==> config.mk <==
export PLATFORM = ihp-sg13g2
export DESIGN_NAME = serial_addsub
export DESIGN_NICKNAME = d
export VERILOG_FILES = /design/src/rtl/serial_addsub.sv
export SDC_FILE = /design/constraint.sdc
export NUM_CORES = 1
export LEC_CHECK = 0
export BUFFER_PORTS_ARGS = -buffer_cell sg13g2_buf_2
export CAP_MARGIN = 20
export CORE_UTILIZATION = 45
export CTS_CLUSTER_DIAMETER = 40
export DETAILED_ROUTE_END_ITERATION = 16
export PLACE_DENSITY = 0.65
export SLEW_MARGIN = 20
export SYNTH_ARGS = -nofsm -noshare
export SYNTH_HDL_FRONTEND = slang
export SYNTH_SLANG_ARGS = --single-unit
==> constraint.sdc <==
create_clock -name MAX10_CLK1_50 -period 1.8 [get_ports MAX10_CLK1_50]
set_clock_uncertainty 0.2 [all_clocks]
set_input_delay 0.36 -clock MAX10_CLK1_50 [delete_from_list [all_inputs] [get_ports MAX10_CLK1_50]]
set_output_delay 0.36 -clock MAX10_CLK1_50 [all_outputs]
set_load 0.05 [all_outputs]
==> src/rtl/serial_addsub.sv <==
// Bit-serial adder/subtractor: one full-adder slice plus carry flop, stepped by a
// synchronised pushbutton or by an internal prescaler tick in auto mode.
module serial_addsub #(
  parameter int WIDTH    = 5,
  parameter int AUTO_DIV = 25_000_000
) (
  input  logic                         MAX10_CLK1_50,
  input  logic                         reset_n,
  input  logic                         step_n,
  input  logic                         mode_auto,
  input  logic                         sub,
  input  logic                         clear,
  input  logic [WIDTH-1:0]             a,
  input  logic [WIDTH-1:0]             b,
  output logic [WIDTH-1:0]             sum,
  output logic                         cout,
  output logic                         ovf,
  output logic [$clog2(WIDTH+1)-1:0]   bit_idx,
  output logic [WIDTH-1:0]             bit_valid,
  output logic                         busy,
  output logic                         done
);

  localparam int IDX_W = $clog2(WIDTH + 1);
  localparam int PRE_W = $clog2(AUTO_DIV);
  localparam logic [PRE_W-1:0] PRE_LAST = PRE_W'(AUTO_DIV - 1);
  localparam logic [IDX_W-1:0] IDX_LAST = IDX_W'(WIDTH - 1);
  localparam logic [IDX_W-1:0] IDX_END  = IDX_W'(WIDTH);

  typedef enum logic [1:0] {
    S_IDLE,
    S_RUN,
    S_DONE
  } state_t;

  // Step sources ----------------------------------------------------------
  logic             r_step_s1, r_step_s2, r_step_s3;
  logic [PRE_W-1:0] r_presc;
  logic             w_key_step;
  logic             w_tick;
  logic             w_step;

  // Released button reads as 1, so the chain resets high to avoid a phantom press.
  always_ff @(posedge MAX10_CLK1_50 or negedge reset_n) begin
    if (!reset_n) begin
      r_step_s1 <= 1'b1;
      r_step_s2 <= 1'b1;
      r_step_s3 <= 1'b1;
    end else begin
      // NOTE: non-blocking assignments make every flop sample the pre-edge value,
      // which is what turns this into a real three-stage shift chain.
      r_step_s1 <= step_n;
      r_step_s2 <= r_step_s1;
      r_step_s3 <= r_step_s2;
    end
  end

  assign w_key_step = r_step_s3 & ~r_step_s2;

  always_ff @(posedge MAX10_CLK1_50 or negedge reset_n) begin
    if (!reset_n) begin
      r_presc <= '0;
    end else if (clear || !mode_auto || (r_presc == PRE_LAST)) begin
      r_presc <= '0;
    end else begin
      r_presc <= r_presc + 1'b1;
    end
  end

  assign w_tick = mode_auto & (r_presc == PRE_LAST);
  assign w_step = mode_auto ? w_tick : w_key_step;

  // Sequencer and datapath ------------------------------------------------
  state_t           r_state, w_state_d;
  logic [WIDTH-1:0] r_op_a, r_op_b, w_op_a_d, w_op_b_d;
  logic             r_carry, w_carry_d;
  logic [WIDTH-1:0] r_sum, w_sum_d;
  logic             r_cout, w_cout_d;
  logic             r_ovf, w_ovf_d;
  logic [IDX_W-1:0] r_bit_idx, w_bit_idx_d;
  logic [WIDTH-1:0] r_bit_valid, w_bit_valid_d;
  logic             w_a_bit, w_b_bit, w_s, w_c_out;

  always_ff @(posedge MAX10_CLK1_50 or negedge reset_n) begin
    if (!reset_n) begin
      r_state     <= S_IDLE;
      r_op_a      <= '0;
      r_op_b      <= '0;
      r_carry     <= 1'b0;
      r_sum       <= '0;
      r_cout      <= 1'b0;
      r_ovf       <= 1'b0;
      r_bit_idx   <= '0;
      r_bit_valid <= '0;
    end else begin
      r_state     <= w_state_d;
      r_op_a      <= w_op_a_d;
      r_op_b      <= w_op_b_d;
      r_carry     <= w_carry_d;
      r_sum       <= w_sum_d;
      r_cout      <= w_cout_d;
      r_ovf       <= w_ovf_d;
      r_bit_idx   <= w_bit_idx_d;
      r_bit_valid <= w_bit_valid_d;
    end
  end

  always_comb begin
    // NOTE: every output of this block gets a default first so no path through
    // the case/if tree leaves a signal unassigned and infers a latch.
    w_state_d     = r_state;
    w_op_a_d      = r_op_a;
    w_op_b_d      = r_op_b;
    w_carry_d     = r_carry;
    w_sum_d       = r_sum;
    w_cout_d      = r_cout;
    w_ovf_d       = r_ovf;
    w_bit_idx_d   = r_bit_idx;
    w_bit_valid_d = r_bit_valid;
    w_a_bit       = 1'b0;
    w_b_bit       = 1'b0;

    for (int i = 0; i < WIDTH; i++) begin
      if (r_bit_idx == IDX_W'(i)) begin
        w_a_bit = r_op_a[i];
        w_b_bit = r_op_b[i];
      end
    end
    w_s     = w_a_bit ^ w_b_bit ^ r_carry;
    w_c_out = (w_a_bit & w_b_bit) | (w_a_bit & r_carry) | (w_b_bit & r_carry);

    if (clear) begin
      w_state_d     = S_IDLE;
      w_op_a_d      = '0;
      w_op_b_d      = '0;
      w_carry_d     = 1'b0;
      w_sum_d       = '0;
      w_cout_d      = 1'b0;
      w_ovf_d       = 1'b0;
      w_bit_idx_d   = '0;
      w_bit_valid_d = '0;
    end else if (w_step) begin
      case (r_state)
        S_IDLE, S_DONE: begin
          // Subtraction is a + ~b + 1: the +1 rides in as the initial carry.
          w_op_a_d      = a;
          w_op_b_d      = sub ? ~b : b;
          w_carry_d     = sub;
          w_sum_d       = '0;
          w_cout_d      = 1'b0;
          w_ovf_d       = 1'b0;
          w_bit_idx_d   = '0;
          w_bit_valid_d = '0;
          w_state_d     = S_RUN;
        end
        S_RUN: begin
          for (int i = 0; i < WIDTH; i++) begin
            if (r_bit_idx == IDX_W'(i)) begin
              w_sum_d[i]       = w_s;
              w_bit_valid_d[i] = 1'b1;
            end
          end
          w_carry_d   = w_c_out;
          w_bit_idx_d = r_bit_idx + 1'b1;
          if (r_bit_idx == IDX_LAST) begin
            w_cout_d    = w_c_out;
            w_ovf_d     = r_carry ^ w_c_out;
            w_bit_idx_d = IDX_END;
            w_state_d   = S_DONE;
          end
        end
        default: w_state_d = S_IDLE;
      endcase
    end
  end

  assign sum       = r_sum;
  assign cout      = r_cout;
  assign ovf       = r_ovf;
  assign bit_idx   = r_bit_idx;
  assign bit_valid = r_bit_valid;
  assign busy      = (r_state == S_RUN);
  assign done      = (r_state == S_DONE);

endmodule

# [Yosys cells after proc, flatten, opt, wreduce, memory -nomap -nowiden]
# Index checks and enable logic that the tools add are counted.
[totals] inputBits=16 wordCells=118 ff_bits=56 output_inout_bits=17
[classes] muxes=54 n_eq_ne=12 bitwise=12 add_sub_neg=2 reduce_logical=17
[op_table] operator="5-bit 2-to-1 mux" n=11
[op_table] operator="1-bit 2-to-1 mux" n=29
[op_table] operator="25-bit by 1-bit adder with 25-bit output, second input constant" n=1
[op_table] operator="25-bit equality test, second input constant" n=1
[op_table] operator="25-bit 2-to-1 mux" n=1
[op_table] operator="5-bit one-hot mux with 2 select lines" n=2
[op_table] operator="3-bit by 2-bit inequality test with 1-bit output, second input constant" n=5
[op_table] operator="3-bit AND reduction" n=5
[op_table] operator="3-bit 2-to-1 mux" n=3
[op_table] operator="3-bit by 2-bit equality test with 1-bit output, second input constant" n=2
[op_table] operator="2-bit 2-to-1 mux" n=3
[op_table] operator="1-bit one-hot mux with 2 select lines" n=3
[op_table] operator="3-bit one-hot mux with 2 select lines" n=1
[op_table] operator="2-bit AND reduction" n=3
[op_table] operator="1-bit AND" n=5
[op_table] operator="5-bit inverter" n=1
[op_table] operator="2-bit one-hot mux with 2 select lines" n=1
[op_table] operator="2-bit nonzero test" n=2
[op_table] operator="3-bit by 1-bit adder with 3-bit output, second input constant" n=1
[op_table] operator="3-bit by 1-bit equality test with 1-bit output, second input constant" n=1
[op_table] operator="3-bit equality test, second input constant" n=1
[op_table] operator="3-bit logical NOT" n=1
[op_table] operator="3-bit nonzero test" n=1
[op_table] operator="1-bit XOR" n=3
[op_table] operator="other kinds (8)" n=10

# [Depth between registers and ports, before layout]
# Gate-level depths: netlist of run 1.
[logic_depth] depth_word=14 ltp_mapped=10 mapped_depth_nobuf=6

# [Least setup slack after synthesis of run 1]
# No wires, ideal clock.
[synth_path] path_kind="register -> register" start="register r_bit_idx[0] (netlist: bit_idx[0])" end="register r_sum[0] (netlist: sum[0])" n_path_buf=1 setup_slack_ps=231 synth_period_minus_slack_ps=1569 arrival_time_ps=1246 t_required_ps=1477 stages_incl_launch_ff=8 setup_ps=123 path_cell_list="dfrbpq_1 > buf_1 > nand3b_1 > a21o_1 > nand2_1 > xor2_1 > mux2_1 > mux2_1"
[synth_via] elab_chain_len=12 word_cells_on_any_way=23 cone_classes="eq/ne: 5; mux: 14; bitwise: 2; reduce/logical: 2"
[synth_lines] item="start: declaration" line_no="80" rtl="logic [IDX_W-1:0] r_bit_idx, w_bit_idx_d;"
[synth_lines] item="start signal: assignment" line_no="103" rtl="r_bit_idx <= w_bit_idx_d;"
[synth_lines] item="3-bit logical NOT" line_no="124, 158"
[synth_lines] item="1-bit 2-to-1 mux (5 in a row)" line_no="124" rtl="if (r_bit_idx == IDX_W'(i)) begin"
[synth_lines] item="1-bit XOR (2 in a row)" line_no="129" rtl="w_s = w_a_bit ^ w_b_bit ^ r_carry;"
[synth_lines] item="1-bit 2-to-1 mux" line_no="158" rtl="if (r_bit_idx == IDX_W'(i)) begin"
[synth_lines] item="5-bit one-hot mux with 2 select lines" line_no="143" rtl="case (r_state)"
[synth_lines] item="5-bit 2-to-1 mux" line_no="142" rtl="end else if (w_step) begin"
[synth_lines] item="5-bit 2-to-1 mux" line_no="132" rtl="if (clear) begin"
[synth_lines] item="end signal: assignment" line_no="100" rtl="r_sum <= w_sum_d;"
[synth_lines] item="end: declaration" line_no="77" rtl="logic [WIDTH-1:0] r_sum, w_sum_d;"
# Parallel ways exist; a longest one is shown, timed or not. The select of a mux whose other input is x is not followed.
# A chain may end at the register's enable or synchronous reset.

# [Worst setup path in the final report of run 1]
[layout_path] start="register r_presc[1]" end="register r_op_a[1]"
[layout_via] elab_chain_len=5
[layout_lines] item="start: declaration" line_no="38" rtl="logic [PRE_W-1:0] r_presc;"
[layout_lines] item="start signal: assignment" line_no="66" rtl="r_presc <= r_presc + 1'b1;"
[layout_lines] item="25-bit equality test" line_no="70" rtl="assign w_tick = mode_auto & (r_presc == PRE_LAST);"
[layout_lines] item="1-bit AND" line_no="70"
[layout_lines] item="1-bit 2-to-1 mux" line_no="71" rtl="assign w_step = mode_auto ? w_tick : w_key_step;"
[layout_lines] item="2-bit nonzero test (no line)"
[layout_lines] item="2-bit AND reduction (no line)"
[layout_lines] item="end signal: assignment" line_no="97" rtl="r_op_a <= w_op_a_d;"
[layout_lines] item="end: declaration" line_no="75" rtl="logic [WIDTH-1:0] r_op_a, r_op_b, w_op_a_d, w_op_b_d;"
# Every way passes these cells.

==> impl_metrics.json, run 1 <==
{
  "worstSetupPathType": "reg2reg",
  "synth-simple-area-share": 0.240,
  "critPathMostFrequentCell": "nand3_1",
  "wirelength_um": 8140,
  "syn_nets": 307,
  "avgSynthCellArea_um2": 17.6,
  "core_area_um2": 10800,
  "vias_per_cell": 5.97,
  "cts.sinks": 56,
  "antenna_found_initial": 0,
  "grt_pass1_wl_um": 13800,
  "powerDensity_nw_per_um2": 442,
  "synth.top_cell.area_share": 0.536,
  "syn_to_final_growth_pct": 11.7,
  "initial_core_util": 0.473,
  "synth_comb_area_leader": "simple AND/OR/NAND/NOR gates",
  "synth_top_area_cell": "dfrbpq_1",
  "grtUsageTotal": 0.0608,
  "max-clock-path-buffers": 2,
  "cap_violations": 0,
  "routabilityCongestion": 0.497,
  "period_share": 0.916,
  "setup_tns_ns": 0,
  "synth.area.mux_share": 0.0603,
  "firstDrtPassIters": 4,
  "ys_seq_area_frac": 0.536,
  "finalHoldWorstSlack_ns": 0.00951,
  "wl_metal2_um": 4060,
  "grt_pass1_vias": 2342,
  "period_needed_ns": 1.65,
  "max_freq_mhz": 607,
  "grt_overflow": 0,
  "synthCells": 291,
  "drt_iter0_markers": 148,
  "synth-seq-cells": 56,
  "pin_count": 33,
  "drc": 0,
  "final_common_cell": "dfrbpq_1",
  "synth-main-ff-cell": "dfrbpq_1",
  "cp_max_fo": 8,
  "arrival_ns": 1.57,
  "dpl_cell_area_um2": 5550,
  "clkPwrFrac": 0.170,
  "maxSlewViolCount": 0,
  "synthXorXnorAreaFrac": 0.0851,
  "placed_cells": 342,
  "path_cells": "and4_2 > nand4_1 > o21ai_1 > and2_2 > buf_8 > buf_1 > nand3_1 > nand3_1",
  "synthTopCellsByArea": "dfrbpq_1, nor2_1, mux2_1, xor2_1, nand2_1",
  "hold_violations": 0,
  "worstPathRequired_ns": 1.72,
  "peakVddDrop_mv": 4.55,
  "start_kind": "register",
  "intPower_mw": 2.08,
  "fin_area_um2": 5720,
  "clk_latency_ns": 0.24,
  "syn-cell-area_um2": 5120,
  "n_tap_cell": 0,
  "n_antenna_cell": 0,
  "crit_family": "simple AND/OR/NAND/NOR gates",
  "dieHeight_um": 142,
  "fin_nets": 372,
  "dr_wl_metal4_um": 54,
  "cts-buffers-inserted": 9,
  "finalSetupViolations": 0,
  "synth_compound_area_frac": 0.0500,
  "power_leakage_nw": 342,
  "finalNonFillerCells": 354,
  "io_buffers": 32,
  "switchingPower_mw": 0.451,
  "seqPwrFrac": 0.713,
  "drive_gt1_frac": 0.158,
  "dp_hpwl_um": 6370,
  "hold_path.class": "reg2reg",
  "end_kind": "register",
  "final_cell_mix": "dfrbpq_1, nor2_1, buf_2",
  "power_frac_comb": 0.117,
  "cts_tree": "built",
  "clk_pin_slew_worst_paths_ns": 0.05,
  "slowest_delay_ns": 0.24,
  "htree_num_levels": 3,
  "crit_slowest_cell": "and4_2",
  "synth_cell_types": 28,
  "fp.dieW_um": 142,
  "drv_fanout": 0,
  "final_util": 0.528,
  "cts-root-buf": "buf_4",
  "via_count": 2112,
  "rsz0062_at_grt": "false",
  "yosys_warnings": 1,
  "metal3_length_um": 4020,
  "cp_num_buf_inv": 2,
  "antenna_left": 0,
  "avgRoutedWirePerCell_um": 23.0,
  "relSlewSlack": 0.902,
  "rows": 27,
  "dieArea_um2": 20100,
  "outcome": "completed",
  "worst_slew_pin_slew_ns": 0.246,
  "swShare": 0.178,
  "grt_max_degree": 9
}
[kinds of logic after synthesis]
family / count (synthesis)
compound gates: 27
xor+xnor: 30
buf+inv: 20
flops: 56
mux: 17
simple gates: 141
[power groups by stage]
stage                     Sequential, mW  Combinational (mW)  Clock [mW]
after floorplan                     1.87               0.152           0
after global placement              1.82               0.292           0
after detailed placement            1.82               0.293           0
after CTS                           1.80               0.295       0.443
after global routing                1.81               0.322       0.490
final                               1.80               0.296       0.430
[Yosys cell counts (9+ instances only)]
| cell type | n |
|---|---|
| nand3_1 | 21 |
| xnor2_1 | 13 |
| a21oi_1 | 10 |
| and2_1 | 9 |
| nand4_1 | 11 |
| mux2_1 | 17 |
| nor2_1 | 43 |
| o21ai_1 | 13 |
| nor2b_1 | 9 |
| nand2_1 | 28 |
| dfrbpq_1 | 56 |
| xor2_1 | 17 |
[final timing paths]
check | startpoint | to | slack [ns] | depth (start not counted)
worst max-delay path | r_presc[1]$_DFF_PN0_ | r_op_a[1]$_DFFE_PN0P_ | 0.15 | 8
worst min-delay path | r_step_s2$_DFF_PN1_ | r_step_s3$_DFF_PN1_ | 0.01 | 0
worst min register to register | r_step_s2$_DFF_PN1_ | r_step_s3$_DFF_PN1_ | 0.01 | 0
worst max register to register | r_presc[1]$_DFF_PN0_ | r_op_a[1]$_DFFE_PN0P_ | 0.15 | 8
max in group asynchronous | reset_n | r_presc[24]$_DFF_PN0_ | 0.78 | 3
min in group asynchronous | reset_n | r_op_b[0]$_DFFE_PN0P_ | 0.12 | 1
[routing by layer]
metal / global-route usage / part of all wire / vias up
Metal2: 0.141 / 0.50 / 945
Metal5: 0 / 0 / -
Metal3: 0.106 / 0.49 / 20
Metal1: - / - / 1147
Metal4: 0 / 0.0066 / 0
[registers in the layout (all words and copies together), names as in the netlist]
signal and flops:
r_presc 25, r_state 2, r_carry 1, r_step_s2 1, r_op_a 5, bit_valid 5, sum 5, r_op_b 5
ovf 1, cout 1, bit_idx 3, r_step_s1 1, r_step_s3 1
[stage by stage]
| step | setup slack [ns] | total power, mW |
|---|---|---|
| final | 0.152 | 2.53 |
| after global routing | 0.00914 | 2.62 |
| after CTS | 0.0965 | 2.54 |
| after detailed placement | 0.105 | 2.12 |
| after global placement | 0.165 | 2.12 |
| after floorplan | 0.231 | 2.02 |
[area by class of cell]
class,count,area (um2)
fillers,623,5110
flip-flops and latches,56,2750
multi-input cells,215,2230
repair buffers,66,568
clock buffers,9,131
inverters,8,43.5
[repair_timing]
action                                  4_1_cts  5_1_grt
gates resized for setup                       0        5
hold buffers                                  1        0
setup buffers                                 0        2
endpoints found under the hold margin         1        0
endpoints found under the setup margin        0       20
No activity file was read; power rests on OpenSTA's default activity.
==> inputs of run 2 (changes only) <==
--- a/config.mk
+++ b/config.mk
@@ -6,11 +6,10 @@
 export NUM_CORES = 1
 export LEC_CHECK = 0
 export BUFFER_PORTS_ARGS = -buffer_cell sg13g2_buf_2
-export CAP_MARGIN = 20
 export CORE_UTILIZATION = 45
 export CTS_CLUSTER_DIAMETER = 40
 export DETAILED_ROUTE_END_ITERATION = 16
-export PLACE_DENSITY = 0.65
+export PLACE_DENSITY = 0.68
 export SLEW_MARGIN = 20
 export SYNTH_ARGS = -nofsm -noshare
 export SYNTH_HDL_FRONTEND = slang
==> constraint.sdc (replaced) <==
create_clock -name MAX10_CLK1_50 -period 1.5 [get_ports MAX10_CLK1_50]
set_clock_uncertainty 0.2 [all_clocks]
set_input_delay 0.3 -clock MAX10_CLK1_50 [delete_from_list [all_inputs] [get_ports MAX10_CLK1_50]]
set_output_delay 0.3 -clock MAX10_CLK1_50 [all_outputs]
set_load 0.05 [all_outputs]
==> run 2 against run 1 <==
Net effect: the run now ends with negative setup slack unresolved; die area unchanged; sequential cell count unchanged; critical path depth up 1; via count up 9.3%; combinational power up 39%; register-to-register slack worse by 0.20 ns; critical endpoint is now r_presc[24]$_DFF_PN0_; largest power group unchanged.
==> impl_metrics.json, run 2 (synthesis results as in run 1) <==
{
  "finalSetupViolations": 13,
  "switchingPower_mw": 0.582,
  "final_common_cell": "buf_1",
  "grt_max_degree": 9,
  "htree_num_levels": 3,
  "routed.top_layer": "Metal4",
  "grt_overflow": 0,
  "r2r_cells": 9,
  "n_tap_cell": 0,
  "largest_register_ffs": 25,
  "firstDrtPassIters": 6,
  "n_antenna_cell": 0,
  "worstPathRequired_ns": 1.42,
  "drv_fanout": 0,
  "powerDensity_nw_per_um2": 501,
  "cts-buffers-inserted": 9,
  "rows": 27,
  "critPathLaunch": "r_presc[0]$_DFF_PN0_",
  "grt_pass1_vias": 2428,
  "fin_ws_ns": -0.0509,
  "worstSetupPathType": "reg2reg",
  "avgRoutedWirePerCell_um": 22.3,
  "hold_start": "r_step_s1$_DFF_PN1_",
  "cts_tree": "built",
  "seqPwrFrac": 0.685,
  "power_frac_comb": 0.130,
  "drt_iter0_markers": 79,
  "outcome": "finished, violations left",
  "worst_slew_pin_slew_ns": 0.240,
  "metal3_length_um": 4190,
  "dr_wl_metal4_um": 153,
  "r2r-end": "r_presc[24]$_DFF_PN0_",
  "core_area_um2": 10800,
  "dieHeight_um": 142,
  "via_count": 2309,
  "initial_core_util": 0.473,
  "fin_nets": 417,
  "hold_path.class": "reg2reg",
  "clk_pin_slew_worst_paths_ns": 0.05,
  "arrival_ns": 1.47,
  "max-clock-path-buffers": 2,
  "dieArea_um2": 20100,
  "cap_violations": 0,
  "io_buffers": 32,
  "fin_area_um2": 6300,
  "relSlewSlack": 0.904,
  "grtUsageTotal": 0.0640,
  "rsz0062_at_grt": "true",
  "antenna_left": 0,
  "start_kind": "register",
  "power_leakage_nw": 318,
  "fp.dieW_um": 142,
  "violations": "negative setup slack",
  "vias_per_cell": 5.70,
  "cp_max_fo": 4,
  "routabilityCongestion": 0.484,
  "rrSetupSlack_ns": -0.05,
  "holdPathStages": 0,
  "cts.sinks": 56,
  "pin_count": 33,
  "swShare": 0.185,
  "wirelength_um": 9020,
  "hold_violations": 0,
  "wl_metal2_um": 4670,
  "clkPwrFrac": 0.184,
  "max_freq_mhz": 645,
  "final_util": 0.582,
  "hold-path-endpoint": "r_step_s2$_DFF_PN1_",
  "end_kind": "register",
  "period_needed_ns": 1.55,
  "drc": 0,
  "grt_pass1_wl_um": 14500,
  "drive_gt1_frac": 0.212,
  "maxSlewViolCount": 0,
  "final_cell_mix": "buf_1, dfrbpq_1, nor2_1",
  "clk_latency_ns": 0.23,
  "dpl_cell_area_um2": 5760,
  "regMostFlops": "r_presc",
  "intPower_mw": 2.57,
  "r2r-start": "r_presc[0]$_DFF_PN0_",
  "period_share": 1.03,
  "cts-root-buf": "buf_4",
  "antenna_found_initial": 0,
  "peakVddDrop_mv": 7.26,
  "dp_hpwl_um": 6730,
  "syn_to_final_growth_pct": 23.1
}
-- run 2: what timing repair did --
item                                    in CTS  in global routing
pin swaps                                   21                 29
setup buffers                                8                 12
gates cloned                                 0                  0
endpoints found under the setup margin      37                 40
endpoints found under the hold margin        1                  0
hold buffers                                 1                  0
gates resized for setup                     13                 22
-- run 2: power by group through the flow --
stage | Clock (mW) | Sequential, mW | Combinational (mW)
after floorplan | 0 | 2.24 | 0.183
after global placement | 0 | 2.19 | 0.360
after detailed placement | 0 | 2.19 | 0.366
after CTS | 0.595 | 2.16 | 0.396
after global routing | 0.650 | 2.17 | 0.445
final | 0.582 | 2.16 | 0.411
-- run 2: critical path, cell delays in order, from the launching register on --
cell,delay [ns]
dfrbpq_2,0.20
and4_2,0.20
buf_1,0.08
nand4_1,0.10
buf_2,0.13
nor2_2,0.09
buf_8,0.10
nand4_1,0.13
xor2_1,0.13
nor2_1,0.06
-- run 2: worst max path at each step --
stage | depth (start not counted) | end | slack [ns]
final | 9 | r_presc[24]$_DFF_PN0_ | -0.05
after global routing | 9 | r_presc[19]$_DFF_PN0_ | -0.15
after CTS | 7 | ovf$_DFFE_PN0P_ | -0.03
after detailed placement | 7 | r_presc[12]$_DFF_PN0_ | -0.07
after global placement | 7 | ovf$_DFFE_PN0P_ | -0.02
after floorplan | 6 | r_presc[22]$_DFF_PN0_ | 0.003
-- run 2: layer usage --
metal,track usage,up-vias
Metal1,-,1253
Metal2,0.156,1022
Metal3,0.106,34
Metal4,0,0
Metal5,0,-
-- run 2: layout make-up --
class	count	area (um2)
repair buffers	111	1030
flip-flops and latches	56	2750
clock buffers	15	174
multi-input cells	215	2290
fillers	576	4530
inverters	8	43.5
-- run 2: stage by stage --
stage                     cells  hold WS, ns  TNS [ns]  total power [mW]  worst slack, ns
after CTS                   393      0.00353    -0.122              3.15          -0.0344
final                       405      0.00262    -0.274              3.16          -0.0509
after floorplan             291      -0.0164         0              2.42          0.00256
after detailed placement    369      -0.0100    -0.998              2.56          -0.0672
after global routing        405       0.0118     -3.42              3.26           -0.153
after global placement      369      -0.0153    -0.153              2.55          -0.0163
==> inputs of run 3 (changes only) <==
--- a/config.mk
+++ b/config.mk
@@ -5,11 +5,13 @@
 export SDC_FILE = /design/constraint.sdc
 export NUM_CORES = 1
 export LEC_CHECK = 0
+export ABC_AREA = 1
 export BUFFER_PORTS_ARGS = -buffer_cell sg13g2_buf_2
 export CORE_UTILIZATION = 45
 export CTS_CLUSTER_DIAMETER = 40
 export DETAILED_ROUTE_END_ITERATION = 16
 export PLACE_DENSITY = 0.68
+export REMOVE_ABC_BUFFERS = 1
 export SLEW_MARGIN = 20
 export SYNTH_ARGS = -nofsm -noshare
 export SYNTH_HDL_FRONTEND = slang
==> run 3 against run 2 <==
Net effect: the run ends with negative hold slack, negative setup slack unresolved; combinational power rose by 48%; die area fell by 3.1%; routed wire length shrank 0.81%; area after synthesis decreased by 4.1%; final cell count increased by 14%; sequential cell count unchanged; first-iteration DRC count rose to 2.6 times the previous value; critical path depth grew 3; critical path type unchanged; highest routed layer is now Metal5.
==> impl_metrics.json, run 3 <==
{
  "hold_path.class": "reg2reg",
  "initial_core_util": 0.462,
  "yosys_warnings": 1,
  "cts-buffers-inserted": 9,
  "worstPathRequired_ns": 1.41,
  "end_kind": "register",
  "htree_num_levels": 3,
  "synth-main-ff-cell": "dfrbpq_1",
  "r2r-start": "r_presc[2]$_DFF_PN0_",
  "antenna_found_initial": 0,
  "hold_violations": 1,
  "firstDrtPassIters": 4,
  "drt_iter0_markers": 203,
  "period_needed_ns": 1.60,
  "n_tap_cell": 0,
  "antenna_left": 0,
  "largest_register_ffs": 25,
  "finalNonFillerCells": 463,
  "cts.sinks": 56,
  "pin_count": 33,
  "rows": 27,
  "start_kind": "register",
  "max-clock-path-buffers": 2,
  "hold_start": "r_step_s1$_DFF_PN1_",
  "relSlewSlack": 0.907,
  "core_area_um2": 10600,
  "grtUsagemetal4": 0,
  "metal3_length_um": 3500,
  "avgSynthCellArea_um2": 15.2,
  "finalSetupViolations": 35,
  "grt_overflow": 0,
  "wl_metal2_um": 5030,
  "drc": 0,
  "io_buffers": 32,
  "routabilityCongestion": 0.484,
  "cts-root-buf": "buf_4",
  "final_common_cell": "buf_1",
  "total_power_mw": 3.38,
  "maxSlewViolCount": 0,
  "regMostFlops": "r_presc",
  "synth_cell_types": 26,
  "period_share": 1.07,
  "synthCells": 322,
  "arrival_ns": 1.51,
  "synth_top_cells_by_count": "dfrbpq_1, inv_1, nor2_1",
  "cp_max_fo": 3,
  "grt_pass1_wl_um": 14300,
  "clk_latency_ns": 0.23,
  "ys_seq_area_frac": 0.559,
  "power_leakage_nw": 297,
  "dieHeight_um": 139,
  "drv_fanout": 0,
  "place_ws_ns": -0.263,
  "via_count": 2556,
  "peakVddDrop_mv": 4.48,
  "finalHoldWorstSlack_ns": -0.000392,
  "cts_tree": "built",
  "final_cell_mix": "buf_1, dfrbpq_1, inv_1",
  "synthTopCellsByArea": "dfrbpq_1, nor2_1, inv_1, nand2_1, a21oi_1",
  "syn_to_final_growth_pct": 30.3,
  "cap_violations": 0,
  "grt-busiest-layer": "Metal2",
  "use_metal2": 0.172,
  "outcome": "finished, violations left",
  "drive_gt1_frac": 0.246,
  "post-synth-top-count-cell": "dfrbpq_1",
  "n_antenna_cell": 0,
  "syn-cell-area_um2": 4910,
  "grtUsageTotal": 0.0636,
  "synth.top_cell.area_share": 0.559,
  "worst_slew_pin_slew_ns": 0.234,
  "violations": "negative hold slack, negative setup slack",
  "dieArea_um2": 19400,
  "powerDensity_nw_per_um2": 528,
  "fin_ws_ns": -0.103,
  "wirelength_um": 8940,
  "avgRoutedWirePerCell_um": 19.3,
  "clk_pin_slew_worst_paths_ns": 0.05,
  "synth_top_area_cell": "dfrbpq_1",
  "dp_hpwl_um": 6810,
  "rsz0062_at_grt": "true",
  "final.fill_count": 577,
  "grt_max_degree": 9,
  "placed_cells": 433,
  "max_freq_mhz": 624,
  "vias_per_cell": 5.52,
  "grt_use_metal3": 0.0921,
  "worstSetupPathType": "reg2reg",
  "synth-seq-cells": 56,
  "critPathLaunch": "r_presc[2]$_DFF_PN0_",
  "dr_wl_metal4_um": 410,
  "grt_pass1_vias": 2457,
  "fp.dieW_um": 139,
  "fin_nets": 481
}
[run 3: cell types whose count changed in the layout (fill, tap and decap cells not counted), sizes merged, moves of 4 or more]
cell	change
inv	+47
and2	-8
xor2	-17
buf	+21
xnor2	-12
a21o	+4
mux2	-17
nand4	-7
o21ai	+6
nand2	+10
a21oi	+13
nor3	+22
[run 3: area by class of cell]
type	count	area (um2)	share of cell area
inverter	55	332	0.0519
sequential	56	2760	0.431
multi-input combinational	205	1960	0.306
clock buffer	9	131	0.0204
timing repair buffer	138	1220	0.190
[run 3: final timing paths]
check	end	slack [ns]	depth (start not counted)
max in group asynchronous	r_step_s3$_DFF_PN1_	0.64	3
setup reg to reg	r_presc[22]$_DFF_PN0_	-0.10	12
min in group asynchronous	ovf$_DFFE_PN0P_	0.23	2
setup / recovery	r_presc[22]$_DFF_PN0_	-0.10	12
hold / removal	r_step_s2$_DFF_PN1_	-0.0004	0
hold reg to reg	r_step_s2$_DFF_PN1_	-0.0004	0
[run 3: worst max-delay path, stage by stage (launching register included)]
cell      delay [ns]
dfrbpq_2        0.22
inv_8           0.03
nor3_2          0.10
nand4_1         0.10
buf_2           0.10
nor3_2          0.10
nand4_1         0.11
buf_2           0.12
nor3_2          0.12
inv_2           0.07
nor2_2          0.07
a21oi_1         0.08
nor2_1          0.07
[run 3: timing repair]
item                       4_1_cts  5_1_grt
setup buffers                    8       14
hold endpoints to repair         1        0
gates resized for setup         21       41
hold buffers                     1        0
pin swaps                        4       16
setup endpoints to repair       42       50
[run 3: cells by family (layout without fill, tap and decap cells)]
kind of cell              Yosys count  after routing  share of synthesized area
AOI/OAI and AO/OA                  53             53                      0.105
DFF                                56             56                      0.559
buffers and inverters              61            202                     0.0747
xor gates and xnor gates            1              1                    0.00296
and+or+nand+nor                   151            151                      0.259
[run 3: power by group]
| group | internal, mW | switching [mW] |
|---|---|---|
| registers | 2.19 | 0.0541 |
| clock network | 0.221 | 0.300 |
| logic | 0.232 | 0.378 |
| total | 2.64 | 0.731 |
[run 3: metal layers]
metal,vias to the layer above,share of wire
Metal3,70,0.39
Metal2,1106,0.56
Metal1,1376,-
Metal5,-,0.00056
Metal4,4,0.046
[run 3: through the flow]
| stage | area [um2] | hold slack (ns) | utilization | setup TNS, ns |
|---|---|---|---|---|
| after global routing | 6400 | 0.00548 | 0.602 | -6.35 |
| after global placement | 5810 | -0.0114 | 0.547 | -3.89 |
| after floorplan | 4860 | -0.0164 | - | -9.21 |
| after detailed placement | 5810 | -0.00957 | 0.547 | -5.54 |
| final | 6400 | -0.000392 | 0.602 | -1.64 |
| after CTS | 6110 | 0.00356 | 0.575 | -0.959 |
